This design was run with modified .lib files in place of the original ASAP7 PDK's. Gate delays, capacitances and power were changed (see the excerpt below), so these are not the results of the original ASAP7. The PDK's .lef, .gds and wire RC files are unchanged.

[config.mk]
export PLATFORM = asap7
export DESIGN_NAME = pipe_stage_buf
export DESIGN_NICKNAME = d
export VERILOG_FILES = /design/src/rtl/pipe_pkg.sv /design/src/rtl/pipe_slot.sv /design/src/rtl/pipe_stage_buf.sv
export SDC_FILE = /design/constraint.sdc
export NUM_CORES = 1
export LEC_CHECK = 0
export BC_NLDM_LIB_FILES = /design/modified/asap7sc7p5t_AO_RVT_FF_nldm_211120.lib /design/modified/asap7sc7p5t_INVBUF_RVT_FF_nldm_220122.lib /design/modified/asap7sc7p5t_OA_RVT_FF_nldm_211120.lib /design/modified/asap7sc7p5t_SIMPLE_RVT_FF_nldm_211120.lib /design/modified/asap7sc7p5t_SEQ_RVT_FF_nldm_220123.lib
export BUFFER_PORTS_ARGS = -buffer_cell BUFx2_ASAP7_75t_R
export CAP_MARGIN = 20
export CORE_ASPECT_RATIO = 1.1
export CORE_MARGIN = 0.5
export CORE_UTILIZATION = 55
export CORNER = BC
export CTS_CLUSTER_DIAMETER = 10
export CTS_CLUSTER_SIZE = 14
export DETAILED_ROUTE_END_ITERATION = 6
export GPL_ROUTABILITY_DRIVEN = 0
export GPL_TIMING_DRIVEN = 0
export PLACE_DENSITY = 0.76
export RECOVER_POWER = 50
export SLEW_MARGIN = 20
export SYNTH_ARGS = -nofsm -noshare
export SYNTH_HDL_FRONTEND = slang
export SYNTH_SLANG_ARGS = --single-unit
[constraint.sdc]
# times in ps, capacitances in fF
create_clock -name clk -period 720 [get_ports clk]
set_input_delay 36 -clock clk [delete_from_list [all_inputs] [get_ports clk]]
set_output_delay 36 -clock clk [all_outputs]
set_load 2 [all_outputs]
[src/rtl/pipe_pkg.sv]
// Shared types for the inter-stage pipeline buffer: FSM state encoding and the bubble control word.
package pipe_pkg;

    typedef enum logic [1:0] {
        ST_EMPTY = 2'd0,
        ST_ONE   = 2'd1,
        ST_TWO   = 2'd2
    } state_e;

    // Control word for a bubble; sliced to CTRL_W at the point of use.
    localparam logic [63:0] CTRL_NOP = '0;

endpackage

[src/rtl/pipe_slot.sv]
// One beat of pipeline storage: control and payload registers with load enable and synchronous clear.
module pipe_slot #(
    parameter int DATA_W = 32,
    parameter int CTRL_W = 6
) (
    input  logic              clk,
    input  logic              clr_i,
    input  logic              ld_i,
    input  logic [CTRL_W-1:0] ctrl_i,
    input  logic [DATA_W-1:0] data_i,
    output logic [CTRL_W-1:0] ctrl_o,
    output logic [DATA_W-1:0] data_o
);

    logic [CTRL_W-1:0] ctrl_q;
    logic [DATA_W-1:0] data_q;

    always_ff @(posedge clk) begin
        if (clr_i) begin
            ctrl_q <= '0;
            data_q <= '0;
        end else if (ld_i) begin
            ctrl_q <= ctrl_i;
            data_q <= data_i;
        end
    end

    assign ctrl_o = ctrl_q;
    assign data_o = data_q;

endmodule

[src/rtl/pipe_stage_buf.sv]
// Inter-stage pipeline register with valid/ready handshake, stall, flush and an optional 2-entry skid buffer.
module pipe_stage_buf
    import pipe_pkg::*;
#(
    parameter int DATA_W = 32,
    parameter int CTRL_W = 6,
    parameter int SKID   = 1
) (
    input  logic              clk,
    input  logic              reset,
    input  logic              flush,
    input  logic              in_valid,
    output logic              in_ready,
    input  logic [CTRL_W-1:0] in_ctrl,
    input  logic [DATA_W-1:0] in_data,
    output logic              out_valid,
    input  logic              out_ready,
    output logic [CTRL_W-1:0] out_ctrl,
    output logic [DATA_W-1:0] out_data,
    output logic [1:0]        occupancy
);

    state_e state_q, state_d;

    logic              clr;
    logic              acc;
    logic              m_ld;
    logic              m_from_s;
    logic              s_ld;
    logic [CTRL_W-1:0] m_ctrl, s_ctrl, m_ctrl_d;
    logic [DATA_W-1:0] m_data, s_data, m_data_d;

    assign clr       = reset | flush;
    assign out_valid = (state_q != ST_EMPTY);
    assign acc       = in_valid & in_ready;

    // With the skid slot, in_ready depends on state only, breaking the out_ready -> in_ready path.
    generate
        if (SKID != 0) begin : g_rdy_skid
            assign in_ready = ~clr & (state_q != ST_TWO);
        end else begin : g_rdy_pass
            assign in_ready = ~clr & (~out_valid | out_ready);
        end
    endgenerate

    always_comb begin
        state_d  = state_q;
        m_ld     = 1'b0;
        m_from_s = 1'b0;
        s_ld     = 1'b0;
        unique case (state_q)
            ST_EMPTY: begin
                if (acc) begin
                    m_ld    = 1'b1;
                    state_d = ST_ONE;
                end
            end
            ST_ONE: begin
                if (acc && out_ready) begin
                    m_ld = 1'b1;
                end else if (acc) begin
                    if (SKID != 0) begin
                        s_ld    = 1'b1;
                        state_d = ST_TWO;
                    end
                end else if (out_ready) begin
                    state_d = ST_EMPTY;
                end
            end
            ST_TWO: begin
                if (out_ready) begin
                    m_ld     = 1'b1;
                    m_from_s = 1'b1;
                    state_d  = ST_ONE;
                end
            end
            default: state_d = ST_EMPTY;
        endcase
    end

    always_ff @(posedge clk) begin
        if (clr) begin
            state_q <= ST_EMPTY;
        end else begin
            state_q <= state_d;
        end
    end

    assign m_ctrl_d = m_from_s ? s_ctrl : in_ctrl;
    assign m_data_d = m_from_s ? s_data : in_data;

    pipe_slot #(
        .DATA_W (DATA_W),
        .CTRL_W (CTRL_W)
    ) u_main (
        .clk    (clk),
        .clr_i  (clr),
        .ld_i   (m_ld),
        .ctrl_i (m_ctrl_d),
        .data_i (m_data_d),
        .ctrl_o (m_ctrl),
        .data_o (m_data)
    );

    generate
        if (SKID != 0) begin : g_skid
            pipe_slot #(
                .DATA_W (DATA_W),
                .CTRL_W (CTRL_W)
            ) u_skid (
                .clk    (clk),
                .clr_i  (clr),
                .ld_i   (s_ld),
                .ctrl_i (in_ctrl),
                .data_i (in_data),
                .ctrl_o (s_ctrl),
                .data_o (s_data)
            );
        end else begin : g_no_skid
            assign s_ctrl = '0;
            assign s_data = '0;
        end
    endgenerate

    // A bubble must never carry write enables downstream.
    assign out_ctrl  = out_valid ? m_ctrl : CTRL_NOP[CTRL_W-1:0];
    assign out_data  = m_data;
    assign occupancy = state_q;

endmodule

[asap7_excerpts/config.mk]
# Some lines of asap7/config.mk
# A value set with ?= is a default, which the design's own settings replace.
export DONT_USE_CELLS          = *x1p*_ASAP7* *xp*_ASAP7*
export DONT_USE_CELLS          += SDF* ICG*
export IO_PLACER_H             ?= M4
export IO_PLACER_V             ?= M5
export PLACE_DENSITY ?= 0.60
export MIN_ROUTING_LAYER       ?= M2
export MIN_CLK_ROUTING_LAYER   ?= M4
export MAX_ROUTING_LAYER       ?= M7
[asap7_excerpts/tech.lef]
# Some lines of asap7/lef/asap7_tech_1x_201209.lef
LAYER M1
  TYPE ROUTING ;
  DIRECTION VERTICAL ;
  PITCH 0.036 ;
  WIDTH 0.018 ;
END M1
LAYER M2
  TYPE ROUTING ;
  DIRECTION HORIZONTAL ;
  WIDTH 0.018 ;
  PITCH 0.045 0.036 ;
END M2
LAYER M3
  TYPE ROUTING ;
  DIRECTION VERTICAL ;
  PITCH 0.036 ;
  WIDTH 0.018 ;
END M3
LAYER M4
  TYPE ROUTING ;
  DIRECTION HORIZONTAL ;
  PITCH 0.048 ;
  WIDTH 0.024 ;
END M4
LAYER M5
  TYPE ROUTING ;
  DIRECTION VERTICAL ;
  PITCH 0.048 ;
  WIDTH 0.024 ;
END M5
LAYER M6
  TYPE ROUTING ;
  DIRECTION HORIZONTAL ;
  PITCH 0.064 ;
  WIDTH 0.032 ;
END M6
LAYER M7
  TYPE ROUTING ;
  DIRECTION VERTICAL ;
  PITCH 0.064 ;
  WIDTH 0.032 ;
  TYPE ROUTING ;
  DIRECTION VERTICAL ;
END M7
# Some lines of asap7/lef/asap7sc7p5t_28_R_1x_220121a.lef
SITE asap7sc7p5t
  CLASS CORE ;
  SIZE 0.054 BY 0.270 ;
END asap7sc7p5t
[asap7_excerpts/setRC.tcl]
# Some lines of asap7/setRC.tcl
# Resistance in kohm and capacitance in fF, per um of wire. Final timing uses extracted values instead.
set_layer_rc -layer M2 -resistance 4.62311E-02 -capacitance 1.84542E-01
set_layer_rc -layer M3 -resistance 3.63251E-02 -capacitance 1.53955E-01
set_layer_rc -layer M4 -resistance 2.03083E-02 -capacitance 1.89434E-01
set_layer_rc -layer M5 -resistance 1.93005E-02 -capacitance 1.71593E-01
set_layer_rc -layer M6 -resistance 1.18619E-02 -capacitance 1.76146E-01
set_layer_rc -layer M7 -resistance 1.25311E-02 -capacitance 1.47030E-01
set_wire_rc -signal -resistance 3.23151E-02 -capacitance 1.73323E-01
set_wire_rc -clock -resistance 5.13971E-02 -capacitance 1.44549E-01
[asap7_excerpts/modified/cells.lib]
/* modified .lib (not the original values) */
/* An excerpt, not the whole library; the values are the modified ones that the flow read. Cells:
   for some kinds of gate, the type with the most instances after synthesis (run 1). Some cells of
   the worst setup path after layout (run 1) are included. Delay tables are given for some arcs of
   that path, cut to the rows and columns near its slews and loads. The other tables are samples,
   cut to their first index points. Units and nominal conditions, the same in each file, are given
   once. Everything else is left out. */
/* /design/modified/asap7sc7p5t_AO_RVT_FF_nldm_211120.lib (modified) */
library (asap7sc7p5t_AO_RVT_FF_nldm_211120) {
  delay_model : table_lookup;
  capacitive_load_unit (1,ff);
  leakage_power_unit : "1pW";
  time_unit : "1ps";
  voltage_unit : "1V";
  nom_voltage : 0.77;
  lu_table_template (delay_template_7x7_x1) {
    variable_1 : input_net_transition;
    variable_2 : total_output_net_capacitance;
  }
  cell (AO21x1_ASAP7_75t_R) {
    area : 0.08748;
    leakage_power () {
      value : 63.9718;
    }
    pin (Y) {
      direction : output;
      function : "(A1 * A2) + (B)";
      timing () {
        related_pin : "A1";
        timing_sense : positive_unate;
        timing_type : combinational;
        cell_rise (delay_template_7x7_x1) {
          index_1 ("5, 10");
          index_2 ("0.72, 1.44");
          values ( \
            "16.2433, 19.2398", \
            "17.3998, 20.4013" \
          );
        }
      }
    }
    pin (A1) {
      direction : input;
      capacitance : 0.719209;
      rise_capacitance : 0.719209;
      fall_capacitance : 0.709453;
    }
    pin (A2) {
      direction : input;
      capacitance : 0.735641;
      rise_capacitance : 0.735641;
      fall_capacitance : 0.735441;
    }
    pin (B) {
      direction : input;
      capacitance : 0.735977;
      rise_capacitance : 0.727109;
      fall_capacitance : 0.735977;
    }
  }
}
/* /design/modified/asap7sc7p5t_INVBUF_RVT_FF_nldm_220122.lib (modified) */
library (asap7sc7p5t_INVBUF_RVT_FF_nldm_211120) {
  lu_table_template (delay_template_7x7_x1) {
    variable_1 : input_net_transition;
    variable_2 : total_output_net_capacitance;
  }
  cell (BUFx2_ASAP7_75t_R) {
    area : 0.0729;
    leakage_power () {
      value : 84.3692;
    }
    pin (Y) {
      direction : output;
      function : "A";
      timing () {
        related_pin : "A";
        timing_sense : positive_unate;
        timing_type : combinational;
        cell_rise (delay_template_7x7_x1) {
          index_1 ("10, 20, 40");
          index_2 ("1.44, 2.88");
          values ( \
            "27.4562, 31.8624", \
            "32.6757, 37.0544", \
            "39.7618, 44.2814" \
          );
        }
        cell_fall (delay_template_7x7_x1) {
          index_1 ("5, 10, 20, 40, 80");
          index_2 ("2.88, 5.76, 11.52");
          values ( \
            "29.8065, 37.0941, 50.3533", \
            "32.9381, 40.1698, 53.425", \
            "38.9247, 46.1615, 59.3361", \
            "48.2529, 55.7365, 69.0841", \
            "61.2497, 68.9393, 82.6566" \
          );
        }
      }
    }
    pin (A) {
      direction : input;
      capacitance : 0.484715;
      rise_capacitance : 0.484715;
      fall_capacitance : 0.484433;
    }
  }
  cell (INVx1_ASAP7_75t_R) {
    area : 0.04374;
    leakage_power () {
      value : 30.0069;
    }
    pin (Y) {
      direction : output;
      function : "!A";
      timing () {
        related_pin : "A";
        timing_sense : negative_unate;
        timing_type : combinational;
        cell_rise (delay_template_7x7_x1) {
          index_1 ("5, 10, 20");
          index_2 ("0.72, 1.44");
          values ( \
            "7.00136, 9.66353", \
            "8.99378, 11.9305", \
            "11.8134, 15.7143" \
          );
        }
      }
    }
    pin (A) {
      direction : input;
      capacitance : 0.731576;
      rise_capacitance : 0.731535;
      fall_capacitance : 0.731576;
    }
  }
}
/* /design/modified/asap7sc7p5t_OA_RVT_FF_nldm_211120.lib (modified) */
library (asap7sc7p5t_OA_RVT_FF_nldm_211120) {
  lu_table_template (delay_template_7x7_x1) {
    variable_1 : input_net_transition;
    variable_2 : total_output_net_capacitance;
  }
  power_lut_template (power_template_7x7_x1) {
    variable_1 : input_transition_time;
    variable_2 : total_output_net_capacitance;
  }
  cell (OA211x2_ASAP7_75t_R) {
    area : 0.11664;
    leakage_power () {
      value : 75.8103;
    }
    pin (Y) {
      direction : output;
      function : "(A1 * B * C) + (A2 * B * C)";
      timing () {
        related_pin : "A1";
        timing_sense : positive_unate;
        timing_type : combinational;
        cell_rise (delay_template_7x7_x1) {
          index_1 ("5, 10, 20");
          index_2 ("1.44, 2.88");
          values ( \
            "26.5218, 30.4736", \
            "28.4668, 32.2875", \
            "32.2116, 36.125" \
          );
        }
      }
      internal_power () {
        related_pin : "C";
        when : "(!A1 * A2 * B)";
        rise_power (power_template_7x7_x1) {
          index_1 ("5, 10, 20");
          index_2 ("1.44, 2.88, 5.76");
          values ( \
            "0.348294, 0.357399, 0.371413", \
            "0.345064, 0.353861, 0.367996", \
            "0.341055, 0.348487, 0.352822" \
          );
        }
      }
    }
    pin (A1) {
      direction : input;
      capacitance : 0.530343;
      rise_capacitance : 0.525906;
      fall_capacitance : 0.530343;
    }
    pin (A2) {
      direction : input;
      capacitance : 0.559011;
      rise_capacitance : 0.558666;
      fall_capacitance : 0.559011;
    }
    pin (B) {
      direction : input;
      capacitance : 0.428277;
      rise_capacitance : 0.428277;
      fall_capacitance : 0.421685;
    }
    pin (C) {
      direction : input;
      capacitance : 0.438316;
      rise_capacitance : 0.438316;
      fall_capacitance : 0.430359;
    }
  }
}
/* /design/modified/asap7sc7p5t_SIMPLE_RVT_FF_nldm_211120.lib (modified) */
library (asap7sc7p5t_SIMPLE_RVT_FF_nldm_250407) {
  lu_table_template (delay_template_7x7) {
    variable_1 : input_net_transition;
    variable_2 : total_output_net_capacitance;
  }
  power_lut_template (power_template_7x7) {
    variable_1 : input_transition_time;
    variable_2 : total_output_net_capacitance;
  }
  cell (AND2x2_ASAP7_75t_R) {
    area : 0.08748;
    pin (Y) {
      direction : output;
      function : "(A * B)";
      timing () {
        related_pin : "A";
        timing_sense : positive_unate;
        timing_type : combinational;
        cell_fall (delay_template_7x7) {
          index_1 ("40, 80, 160");
          index_2 ("2.88, 5.76, 11.52, 23.04");
          values ( \
            "48.2919, 55.2045, 67.6097, 91.458", \
            "61.7649, 68.9473, 81.5371, 105.503", \
            "81.2148, 88.9573, 101.86, 125.738" \
          );
        }
      }
    }
    pin (A) {
      direction : input;
      capacitance : 0.503319;
      rise_capacitance : 0.503319;
      fall_capacitance : 0.49327;
    }
    pin (B) {
      direction : input;
      capacitance : 0.51354;
      rise_capacitance : 0.512764;
      fall_capacitance : 0.51354;
    }
  }
  cell (AND4x1_ASAP7_75t_R) {
    area : 0.10206;
    cell_leakage_power : 31.033;
    leakage_power () {
      value : 31.033;
    }
    pin (Y) {
      direction : output;
      function : "(A * B * C * D)";
      internal_power () {
        related_pin : "D";
        rise_power (power_template_7x7) {
          index_1 ("5, 10, 20");
          index_2 ("0.72, 1.44");
          values ( \
            "0.437231, 0.445514", \
            "0.425994, 0.434117", \
            "0.414072, 0.421088" \
          );
        }
      }
    }
    pin (A) {
      direction : input;
      capacitance : 0.585255;
      rise_capacitance : 0.584185;
      fall_capacitance : 0.585255;
    }
    pin (B) {
      direction : input;
      capacitance : 0.546335;
      rise_capacitance : 0.546335;
      fall_capacitance : 0.536951;
    }
    pin (C) {
      direction : input;
      capacitance : 0.544779;
      rise_capacitance : 0.544779;
      fall_capacitance : 0.534562;
    }
    pin (D) {
      direction : input;
      capacitance : 0.56075;
      rise_capacitance : 0.56075;
      fall_capacitance : 0.549885;
    }
  }
  cell (NAND2x1_ASAP7_75t_R) {
    area : 0.08748;
    cell_leakage_power : 70.8321;
    leakage_power () {
      value : 70.8321;
    }
    pin (Y) {
      direction : output;
      function : "(!A) + (!B)";
      timing () {
        related_pin : "A";
        timing_sense : negative_unate;
        timing_type : combinational;
        cell_rise (delay_template_7x7) {
          index_1 ("5, 10");
          index_2 ("0.72, 1.44");
          values ( \
            "10.7794, 13.5625", \
            "13.0576, 15.8574" \
          );
        }
      }
    }
    pin (A) {
      direction : input;
      capacitance : 1.17609;
      rise_capacitance : 1.17609;
      fall_capacitance : 1.13939;
    }
    pin (B) {
      direction : input;
      capacitance : 1.1778;
      rise_capacitance : 1.17604;
      fall_capacitance : 1.1778;
    }
  }
  cell (NOR2x1_ASAP7_75t_R) {
    area : 0.08748;
    cell_leakage_power : 23.3952;
    leakage_power () {
      value : 23.3952;
    }
    pin (Y) {
      direction : output;
      function : "(!A * !B)";
      timing () {
        related_pin : "B";
        timing_sense : negative_unate;
        timing_type : combinational;
        cell_rise (delay_template_7x7) {
          index_1 ("40, 80");
          index_2 ("0.72, 1.44");
          values ( \
            "19.5286, 25.6799", \
            "24.8062, 32.8598" \
          );
        }
      }
    }
    pin (A) {
      direction : input;
      capacitance : 1.27464;
      rise_capacitance : 1.23172;
      fall_capacitance : 1.27464;
    }
    pin (B) {
      direction : input;
      capacitance : 1.2919;
      rise_capacitance : 1.2919;
      fall_capacitance : 1.28961;
    }
  }
  cell (OR4x1_ASAP7_75t_R) {
    area : 0.10206;
    cell_leakage_power : 41.657;
    leakage_power () {
      value : 41.657;
    }
    pin (Y) {
      direction : output;
      function : "(A) + (B) + (C) + (D)";
      timing () {
        related_pin : "A";
        timing_sense : positive_unate;
        timing_type : combinational;
        cell_rise (delay_template_7x7) {
          index_1 ("5, 10");
          index_2 ("0.72, 1.44");
          values ( \
            "19.0306, 22.9599", \
            "21.7497, 25.6838" \
          );
        }
      }
    }
    pin (A) {
      direction : input;
      capacitance : 0.56496;
      rise_capacitance : 0.56496;
      fall_capacitance : 0.563627;
    }
    pin (B) {
      direction : input;
      capacitance : 0.527735;
      rise_capacitance : 0.517844;
      fall_capacitance : 0.527735;
    }
    pin (C) {
      direction : input;
      capacitance : 0.526607;
      rise_capacitance : 0.515713;
      fall_capacitance : 0.526607;
    }
    pin (D) {
      direction : input;
      capacitance : 0.542181;
      rise_capacitance : 0.530336;
      fall_capacitance : 0.542181;
    }
  }
}
/* /design/modified/asap7sc7p5t_SEQ_RVT_FF_nldm_220123.lib (modified) */
library (asap7sc7p5t_SEQ_RVT_FF_nldm_220123) {
  lu_table_template (delay_template_7x7) {
    variable_1 : input_net_transition;
    variable_2 : total_output_net_capacitance;
  }
  power_lut_template (passive_power_template_7x1) {
    variable_1 : input_transition_time;
  }
  cell (DFFHQNx1_ASAP7_75t_R) {
    area : 0.2916;
    leakage_power () {
      value : 140.149;
    }
    pin (QN) {
      direction : output;
      function : "IQN";
      timing () {
        related_pin : "CLK";
        timing_sense : non_unate;
        timing_type : rising_edge;
        cell_fall (delay_template_7x7) {
          index_1 ("40, 80, 160");
          index_2 ("0.72, 1.44, 2.88");
          values ( \
            "65.8409, 71.6455, 81.0514", \
            "74.2693, 80.079, 89.4797", \
            "85.2497, 91.0252, 100.432" \
          );
        }
      }
    }
    pin (CLK) {
      direction : input;
      capacitance : 0.615972;
      rise_capacitance : 0.61059;
      fall_capacitance : 0.615972;
      internal_power () {
        when : "(!D * !QN)";
        fall_power (passive_power_template_7x1) {
          index_1 ("5, 10");
          values ( \
            "0.649645, 0.644401" \
          );
        }
      }
    }
    pin (D) {
      direction : input;
      capacitance : 0.733193;
      rise_capacitance : 0.733193;
      fall_capacitance : 0.730722;
    }
    ff (IQN,IQNN) {
      clocked_on : "CLK";
      next_state : "!D";
    }
  }
}
# results with the modified .lib
; The excerpt's cells in the synthesized netlist (run 1)
[synth_cells_by_type]
columns = cell_type, n, total_area_um2
row1 = INVx1, 80, 3.499
row2 = DFFHQNx1, 78, 22.745
row3 = OA211x2, 76, 8.865
row4 = NAND2x1, 42, 3.674
row5 = AND4x1, 38, 3.878
row6 = OR4x1, 38, 3.878
row7 = AO21x1, 38, 3.324
row8 = BUFx2, 38, 2.770
row9 = NOR2x1, 9, 0.787
row10 = AND2x2, 2, 0.175
row11 = other types (10), 24, 2.479
row12 = all cells, 463, 56.075

; Slew, load and delay along the final worst setup path (run 1)
; Extracted parasitics: loads include the wires, and delays are computed at the effective capacitance, not at the whole load.
[layout_path_start]
kind = register to output
launch_clock_arrival_ps = 96.8
[layout_path_arcs]
columns = cell_type, pins, edge_in_out, input_wire_delay_ps, input_transition_ps, output_load_fF, cell_delay_ps, t_out_ps
row1 = DFFHQNx1, CLK->QN, rise->fall, 0.0, 60.7, 0.55, 68.8, 165.5
row2 = BUFx2, A->Y, fall->fall, 0.0, 18.9, 5.57, 44.7, 210.3
row3 = BUFx2, A->Y, fall->fall, 0.6, 33.6, 7.44, 56.1, 267.0
row4 = AND2x2, A->Y, fall->fall, 0.5, 43.9, 9.60, 63.8, 331.3
row5 = NOR2x1, B->Y, fall->rise, 2.1, 52.1, 0.58, 19.8, 353.2
row6 = BUFx2, A->Y, rise->rise, 0.1, 25.7, 2.08, 36.6, 389.9
[layout_capture]
arrival_time_ps = 390.0
required_ps = 684.0
slack_ps = 294.0

# results with the modified .lib
==> results of run 1 <==
[sequential cells by signal (all words and copies together), names as in the netlist]
register / cells
g_skid.u_skid.ctrl_o: 6
g_skid.u_skid.data_o: 32
occupancy: 2
u_main.ctrl_o: 6
u_main.data_o: 32
[worst max-delay path, cell delays in order, from the launching register on]
cell and delay (ps):
DFFHQNx1 69, BUFx2 45, BUFx2 56, AND2x2 64, NOR2x1 20, BUFx2 37
[cells in the final DEF, fill, tap and decap left out, types with 3 or more instances in the layout]
master    instances
OA211x2          76
AO21x1           38
NOR2x1            9
OR4x1            38
BUFx2           221
BUFx3             6
DFFHQNx1         78
OR3x1             3
AND4x1           38
BUFx12            4
INVx1            80
NAND2x1          42
[power by group]
part / internal (uW) / leakage [uW] / total (uW) / switching [uW]
sequential: 149 / 0.0120 / 150 / 0.695
combinational: 22.0 / 0.0267 / 42.0 / 19.9
clock: 68.8 / 0.00180 / 134 / 64.8
[repair_timing]
item / 4_1_cts / 5_1_grt
hold endpoints to repair: 78 / 4
setup buffers: 0 / 0
hold buffers: 80 / 4
[final cells by class]
class                      count  area, um^2
fill                         546        28.1
multi-input combinational    254        25.7
sequential                    78        22.7
timing repair buffer         168        12.2
buffer                        51        3.99
inverter                      80        3.50
tap                           78        2.27
clock buffer                  14        2.03
clock inverter                 2       0.146
[final timing paths]
kind,startpoint,endpoint,depth (start not counted)
setup / recovery,occupancy[1],out_ctrl[2],5
hold / removal,in_data[13],u_main.data_o[13],4
setup reg to reg,occupancy[0],g_skid.u_skid.data_o[25],8
hold reg to reg,u_main.data_o[5],u_main.data_o[5],3
[per-stage QoR]
stage	instance area [um^2]	utilization, %	hold WS (ps)	total power (uW)	setup slack [ps]
4_1_cts	72.5	72.0	3.49	324	300
6_report	72.6	72.1	4.53	325	294
2_1_floorplan	56.1	-	49.7	175	379
3_3_place_gp	64.5	64.1	74.1	186	363
3_5_place_dp	64.5	64.1	74.1	186	363
5_1_grt	72.6	72.1	0.142	332	275
[metal layers]
layer	vias to the layer above	track usage [%]	routed length [um]
M1	1971	-	-
M5	0	4.01	40
M2	2606	29.6	464
M7	-	0	0
M6	0	0	0
M4	65	3.34	139
M3	389	27.7	660
[kinds of logic after synthesis]
logic type | share of synthesized area (%)
AND/OR/NAND/NOR | 23.2
buffers and inverters | 13.7
AO/OA/AOI/OAI | 22.6
flip-flops | 40.6
==> impl_results.md, run 1 <==
- Vias in the first global route: 4751
- Floorplan row count: 39
- Top area cells in the synthesized netlist: DFFHQNx1 (41%), OA211x2 (16%), AND4x1 (6.9%)
- First-pass GRT wire length: 2120 um
- Most frequent cells after synthesis: INVx1 (80), DFFHQNx1 (78), OA211x2 (76)
- Worst hold path type: in2reg
- CP required: 684 ps
- Final Hold Fails: 0
- Status: completed
- CORE AREA: 101 um^2
- Share of the synthesized area in the top cell type: 40.6%
- WL/cell: 1.80 um
- Peak supply drop: 0.00168 V
- Final Non-Filler Cells: 725
- Final Cycle Share: 59.2%
- Total track usage: 13.3%
- Die H: 11.6 um
- Worst-Skew Late Latency: 98 ps
- WS Path Type: reg2out
- Clock sink count: 78
- Distinct cells, synth: 20
- Vias: 5031
- Count leader, synth: INVx1
- Fin crit period: 426 ps
- Slew Viols, Final: 0
- Net count, final: 685
- Worst Max-Slew Pin Slew: 88.2 ps
- FF-to-FF setup slack: 309 ps
- Port Buffers: 84
- Syn Nets: 506
- P_leak: 0.0405 uW
- Initial Util: 55.7%
- CTS buffer count: 9
- Vias per inst: 6.94
- Largest buffer count on any clock path: 2
- Cell Pwr Density: 4480 nW/um^2
- First-pass DRT Iterations: 4
- Global route overflow: 0
- ANT nets after route: 0
- Largest net degree at the start of global routing: 13
- Worst Path Max Fanout: 10
- Critical path arrival: 390 ps
- Drc violations: 0
- Setup Total Neg Slack: 0 ps
- CP Launch Type: register
- MaxCap Viol Count: 0
- Flops & latches, synth: 78
- Clock skew: 7.34 ps
- Clk root buf: BUFx2
- Register area share after synthesis: 40.6%
- Max transition margin: 72.5%
- Fmax: 2.35 GHz
- H-tree Lvls: 3
- Die span in x: 10.6 um
- Layout cell share with drive strength beyond 1: 49.1%
- DRT iter0 DRCs: 130
- Routed wire length: 1300 um
- Post-DP HPWL: 839 um
- Mapped Cells: 463
- Top_reg_cell synth: DFFHQNx1
- RSZ-0062 raised after global routing: false
- N_diodes: 0
- Synth area leader: DFFHQNx1
- Ys async rst share: 0%
- Clock transition at path regs: 61 ps
- CTS tree: built
- Mapped Avg Cell Area: 0.121 um^2
- Die area: 123 um^2
- Final setup fails: 0
- Post-Syn Area: 56.1 um^2
- IO Pins: 85
- Area delta synth->final: 29.5%
- Warnings from Yosys: 1
- Inst Count DP: 625
- Crit end category: primary output
- Post-cts resize count: 0
No activity file was read; power rests on OpenSTA's default activity.
==> run 2: changes to the inputs <==
- CORE_UTILIZATION: 55 -> 51
- PLACE_DENSITY: 0.76 -> 0.74
- clock period: 720 -> 359 ps (I/O delays scaled with it)
# results with the modified .lib
==> impl_results.md, run 2 (synthesis gave the netlist of run 1 again) <==
- CP cell instances: BUFx3 > NAND2x1 > OR3x1 > BUFx3 > BUFx4f > AND4x1 > AO21x1
- Final Cycle Share: 97.6%
- CORE AREA: 107 um^2
- Fin crit period: 350 ps
- Die H: 12.0 um
- Clock skew: 4.94 ps
- Slew Viols, Final: 0
- P_leak: 0.0427 uW
- WL/cell: 1.75 um
- Routed wire length: 1290 um
- Leading cell type in the layout, fill and taps excluded: BUFx2
- CP Launch Type: register
- Fmax: 2.85 GHz
- Worst-Skew Late Latency: 95 ps
- WS Path Type: reg2reg
- Largest buffer count on any clock path: 2
- MaxCap Viol Count: 0
- Drc violations: 0
- Critical path arrival: 431 ps
- Vias: 5023
- Initial Util: 52.3%
- Sw frac: 26.5%
- Final setup fails: 0
- IO Pins: 85
- Worst hold path type: in2reg
- Die span in x: 11.0 um
- Clock transition at path regs: 36 ps
- First-pass DRT Iterations: 4
- Pint: 454 uW
- First-pass GRT wire length: 2080 um
- Critical path buffers and inverters: 3
- Final Hold Fails: 0
- ANT nets after route: 0
- Crit end category: register
- H-tree Lvls: 3
- Worst Max-Slew Pin Slew: 64.7 ps
- Vias in the first global route: 4766
- RSZ-0062 raised after global routing: false
- Clock sink count: 78
- Peak supply drop: 0.00479 V
- Total track usage: 11.9%
- Net count, final: 700
- Post-layout utilization of the core: 69.1%
- Vias per inst: 6.79
- Largest net degree at the start of global routing: 12
- Cell Pwr Density: 8330 nW/um^2
- Post-DP HPWL: 855 um
- Layout cell share with drive strength beyond 1: 50.2%
- Area delta synth->final: 32.2%
- CP startpoint: occupancy[1]
- CTS tree: built
- Worst Path Max Fanout: 10
- Clock power share: 37.9%
- Clk root buf: BUFx4
- Most frequent cells in the layout: BUFx2 (211), INVx1 (80), DFFHQNx1 (78)
- Global route overflow: 0
- Die area: 132 um^2
- Setup Total Neg Slack: 0 ps
- Max transition margin: 79.8%
- DRT iter0 DRCs: 127
- N_diodes: 0
- Cell class contributing the biggest share of worst-path delay: buffers and inverters
- RR Startpoint: occupancy[1]
- Status: completed
- Floorplan row count: 40
- Combinational power share: 14.2%
- Sequential share of power: 47.9%
- CTS buffer count: 9
- CP required: 439 ps
- Crit-path most repeated cell: BUFx3
- Port Buffers: 84
- Max stage delay cell, worst path: DFFHQNx1
- Slowest stage delay, CP: 64 ps
- P_sw: 164 uW
- Critical hold path startpoint: in_data[23]
run 2: cell count changes in the layout (fill, tap and decap cells not counted), moves of 3 or more:
cell    change
BUFx2      -10
BUFx6f      +3
BUFx3       +8
BUFx4       +9
BUFx4f      +4
run 2: metrics by stage:
step | area, um^2 | power [uW] | setup WS (ps) | hold WS (ps) | instances
2_1_floorplan | 56.1 | 352 | 18.4 | 31.6 | 463
3_3_place_gp | 64.5 | 373 | 2.45 | 56.2 | 627
3_5_place_dp | 64.5 | 373 | 0.179 | 56.1 | 627
4_1_cts | 72.5 | 612 | 2.39 | 0.778 | 723
5_1_grt | 74.1 | 632 | 1.21 | 0.0195 | 740
6_report | 74.1 | 617 | 8.65 | 3.10 | 740
run 2: layout make-up:
cell class	count	area [um^2]
fillers	610	33.2
multi-input cells	254	25.7
flip-flops and latches	78	22.7
repair buffers	183	13.4
plain buffers	51	4.61
inverters	80	3.50
well taps	80	2.33
clock buffers	13	1.74
clock inverters	1	0.0729
run 2: worst min-delay path: cells and delay by family:
| kind | cells | cell delay [ps] |
|---|---|---|
| AOI/OAI and AO/OA | 1 | 31 |
| buffers and inverters | 3 | 71 |
run 2: per-layer routing:
layer	track usage, %	vias up	part of all wire, %	wire length, um
M7	0	-	0	0
M6	0	0	0	0
M5	3.55	0	2.6	34
M4	3.24	57	11	141
M3	24.4	344	50	652
M2	27.0	2623	36	465
M1	-	1999	-	-
run 2: power by group through the flow:
stage / logic (uW) / registers, uW / clock network (uW)
after floorplan: 44.9 / 307 / 0
after global placement: 65.9 / 307 / 0
after detailed placement: 66.2 / 307 / 0
after CTS: 83.5 / 296 / 233
after global routing: 91.3 / 296 / 245
final: 87.7 / 296 / 234
run 2: repair_timing:
item,4_1_cts,5_1_grt
endpoints found under the setup margin,27,41
gates resized for setup,8,9
pin swaps,1,1
hold buffers,82,14
setup buffers,0,3
endpoints found under the hold margin,78,14
run 2: worst paths after layout:
check	end	slack (ps)	depth (start not counted)
max reg2reg	u_main.data_o[10]	9	7
min reg2reg	u_main.data_o[4]	92	3
max	u_main.data_o[10]	9	7
min	g_skid.u_skid.data_o[23]	3	4
==> run 3: changes to the inputs <==
--- a/config.mk
+++ b/config.mk
@@ -15,3 +15,2 @@
 export CTS_CLUSTER_DIAMETER = 10
-export CTS_CLUSTER_SIZE = 14
 export DETAILED_ROUTE_END_ITERATION = 6
@@ -25 +24,2 @@
 export SYNTH_SLANG_ARGS = --single-unit
+export TNS_END_PERCENT = 20
==> constraint.sdc (replaced) <==
# times in ps, capacitances in fF
create_clock -name clk -period 359 [get_ports clk]
set_input_delay 35.9 -clock clk [delete_from_list [all_inputs] [get_ports clk]]
set_output_delay 35.9 -clock clk [all_outputs]
set_load 2 [all_outputs]
# results with the modified .lib
==> impl_results.md, run 3 (synthesis gave the netlist of run 1 again) <==
- Peak supply drop: 0.00478 V
- Sw frac: 26.5%
- Routed wire length: 1290 um
- Port Buffers: 84
- Total track usage: 12.1%
- WL/cell: 1.78 um
- Worst Path Max Fanout: 7
- Combinational power share: 13.8%
- Critical path arrival: 318 ps
- FF-to-FF setup slack: 10 ps
- Setup Total Neg Slack: 0 ps
- Vias: 4938
- Vias per inst: 6.82
- Floorplan row count: 40
- Critical Path Sink: out_ctrl[4]
- Worst hold path type: in2reg
- Clock sink count: 78
- CTS tree: built
- P_leak: 0.0424 uW
- Crit end category: primary output
- RR Startpoint: occupancy[1]
- P_sw: 163 uW
- MaxCap Viol Count: 0
- Leading cell type in the layout, fill and taps excluded: BUFx2
- Layout cell share with drive strength beyond 1: 48.9%
- Cell Pwr Density: 8410 nW/um^2
- Pint: 451 uW
- Most frequent cells in the layout: BUFx2 (187), INVx1 (80), DFFHQNx1 (78)
- Clk root buf: BUFx4
- Tot Pwr: 614 uW
- Fill count: 628
- Final Cycle Share: 98.7%
- CP startpoint: occupancy[1]
- Clock transition at path regs: 37 ps
- ANT nets after route: 0
- Largest buffer count on any clock path: 2
- Clock skew: 4.58 ps
- Net count, final: 684
- WL M2: 478 um
- WS Path Type: reg2out
- Final setup fails: 0
- Drc violations: 0
- Global route overflow: 0
- Worst Max-Slew Pin Slew: 63.9 ps
- IO Pins: 85
- CORE AREA: 107 um^2
- Fmax: 2.82 GHz
- Die area: 132 um^2
- Final Hold Fails: 0
- Status: completed
- CP Launch Type: register
- First-pass GRT wire length: 2090 um
- First-pass DRT Iterations: 4
- Area delta synth->final: 30.3%
- Vias in the first global route: 4734
- WL M3: 648 um
- Initial Util: 52.3%
- Clock power share: 38.1%
- Slew Viols, Final: 0
- Fin crit period: 354 ps
- RSZ-0062 raised after global routing: true
- N_diodes: 0
- Worst-Skew Late Latency: 95 ps
- Die span in x: 11.0 um
- Post-DP HPWL: 855 um
- CTS buffer count: 9
- DRT iter0 DRCs: 106
- Die H: 12.0 um
- Largest net degree at the start of global routing: 12
- R2r endpoint: u_main.data_o[10]
- CP required: 323 ps
- H-tree Lvls: 3
- Max transition margin: 80.0%
- Sequential share of power: 48.1%
- M4 WL: 124 um
- R2R cell count: 7
==> run 3: cell count changes in the layout (fill, tap and decap cells not counted) <==
cell,previous run,this run
BUFx2,211,187
BUFx3,14,23
BUFx4f,4,2
BUFx6f,3,4
==> run 3: through the flow <==
stage,instances,hold slack [ps],area [um^2],setup slack [ps],utilization (%)
after floorplan,463,49.6,56.1,18.4,-
after global placement,627,74.1,64.5,2.45,60.1
after detailed placement,627,74.1,64.5,0.179,60.1
after CTS,721,0.155,72.4,0.903,67.5
after global routing,724,9.11,73.1,-8.56,68.1
final,724,13.3,73.1,4.61,68.1
==> run 3: worst min-delay path by stage <==
stage | depth (start not counted) | start | endpoint | slack, ps
2_1_floorplan | 1 | in_ctrl[0] | g_skid.u_skid.ctrl_o[0] | 50
3_3_place_gp | 2 | in_data[15] | g_skid.u_skid.data_o[15] | 74
3_5_place_dp | 2 | in_data[7] | g_skid.u_skid.data_o[7] | 74
4_1_cts | 4 | in_valid | occupancy[1] | 0.2
5_1_grt | 4 | in_data[4] | u_main.data_o[4] | 9
6_report | 4 | in_data[5] | u_main.data_o[5] | 13
==> run 3: worst max-delay path: stages, from the launching register on <==
cell and delay [ps]:
DFFHQNx1 70, BUFx6f 34, BUFx6f 28, AND2x4 36, NOR2x1 17, BUFx3 35
==> run 3: timing repair <==
item,CTS,global route
endpoints found under the hold margin,77,1
cloned,0,0
setup buffers,1,2
endpoints found under the setup margin,28,43
resized for setup,8,15
hold buffers,79,1
pin swaps,1,0
==> run 3: per-layer routing <==
layer	share of wire, %	track usage (%)
M6	0	0
M4	9.6	3.33
M3	50	24.7
M2	37	27.2
M7	0	0
M5	2.8	3.48
==> run 3: cell type report <==
cell class,instances,area (um^2),area share (%)
clock inverter,1,0.0729,0.0997
inverter,80,3.50,4.79
timing repair buffer,167,12.4,16.9
sequential,78,22.7,31.1
buffer,51,4.62,6.32
multi-input combinational,254,25.7,35.2
tap,80,2.33,3.19
clock buffer,13,1.74,2.37
==> run 3: power groups by stage <==
stage / combinational, uW / sequential [uW] / clock (uW)
floorplan: 44.9 / 307 / 0
global placement: 65.9 / 307 / 0
detailed placement: 66.2 / 307 / 0
CTS: 83.1 / 296 / 233
global route: 88.0 / 296 / 244
finish: 84.6 / 296 / 234
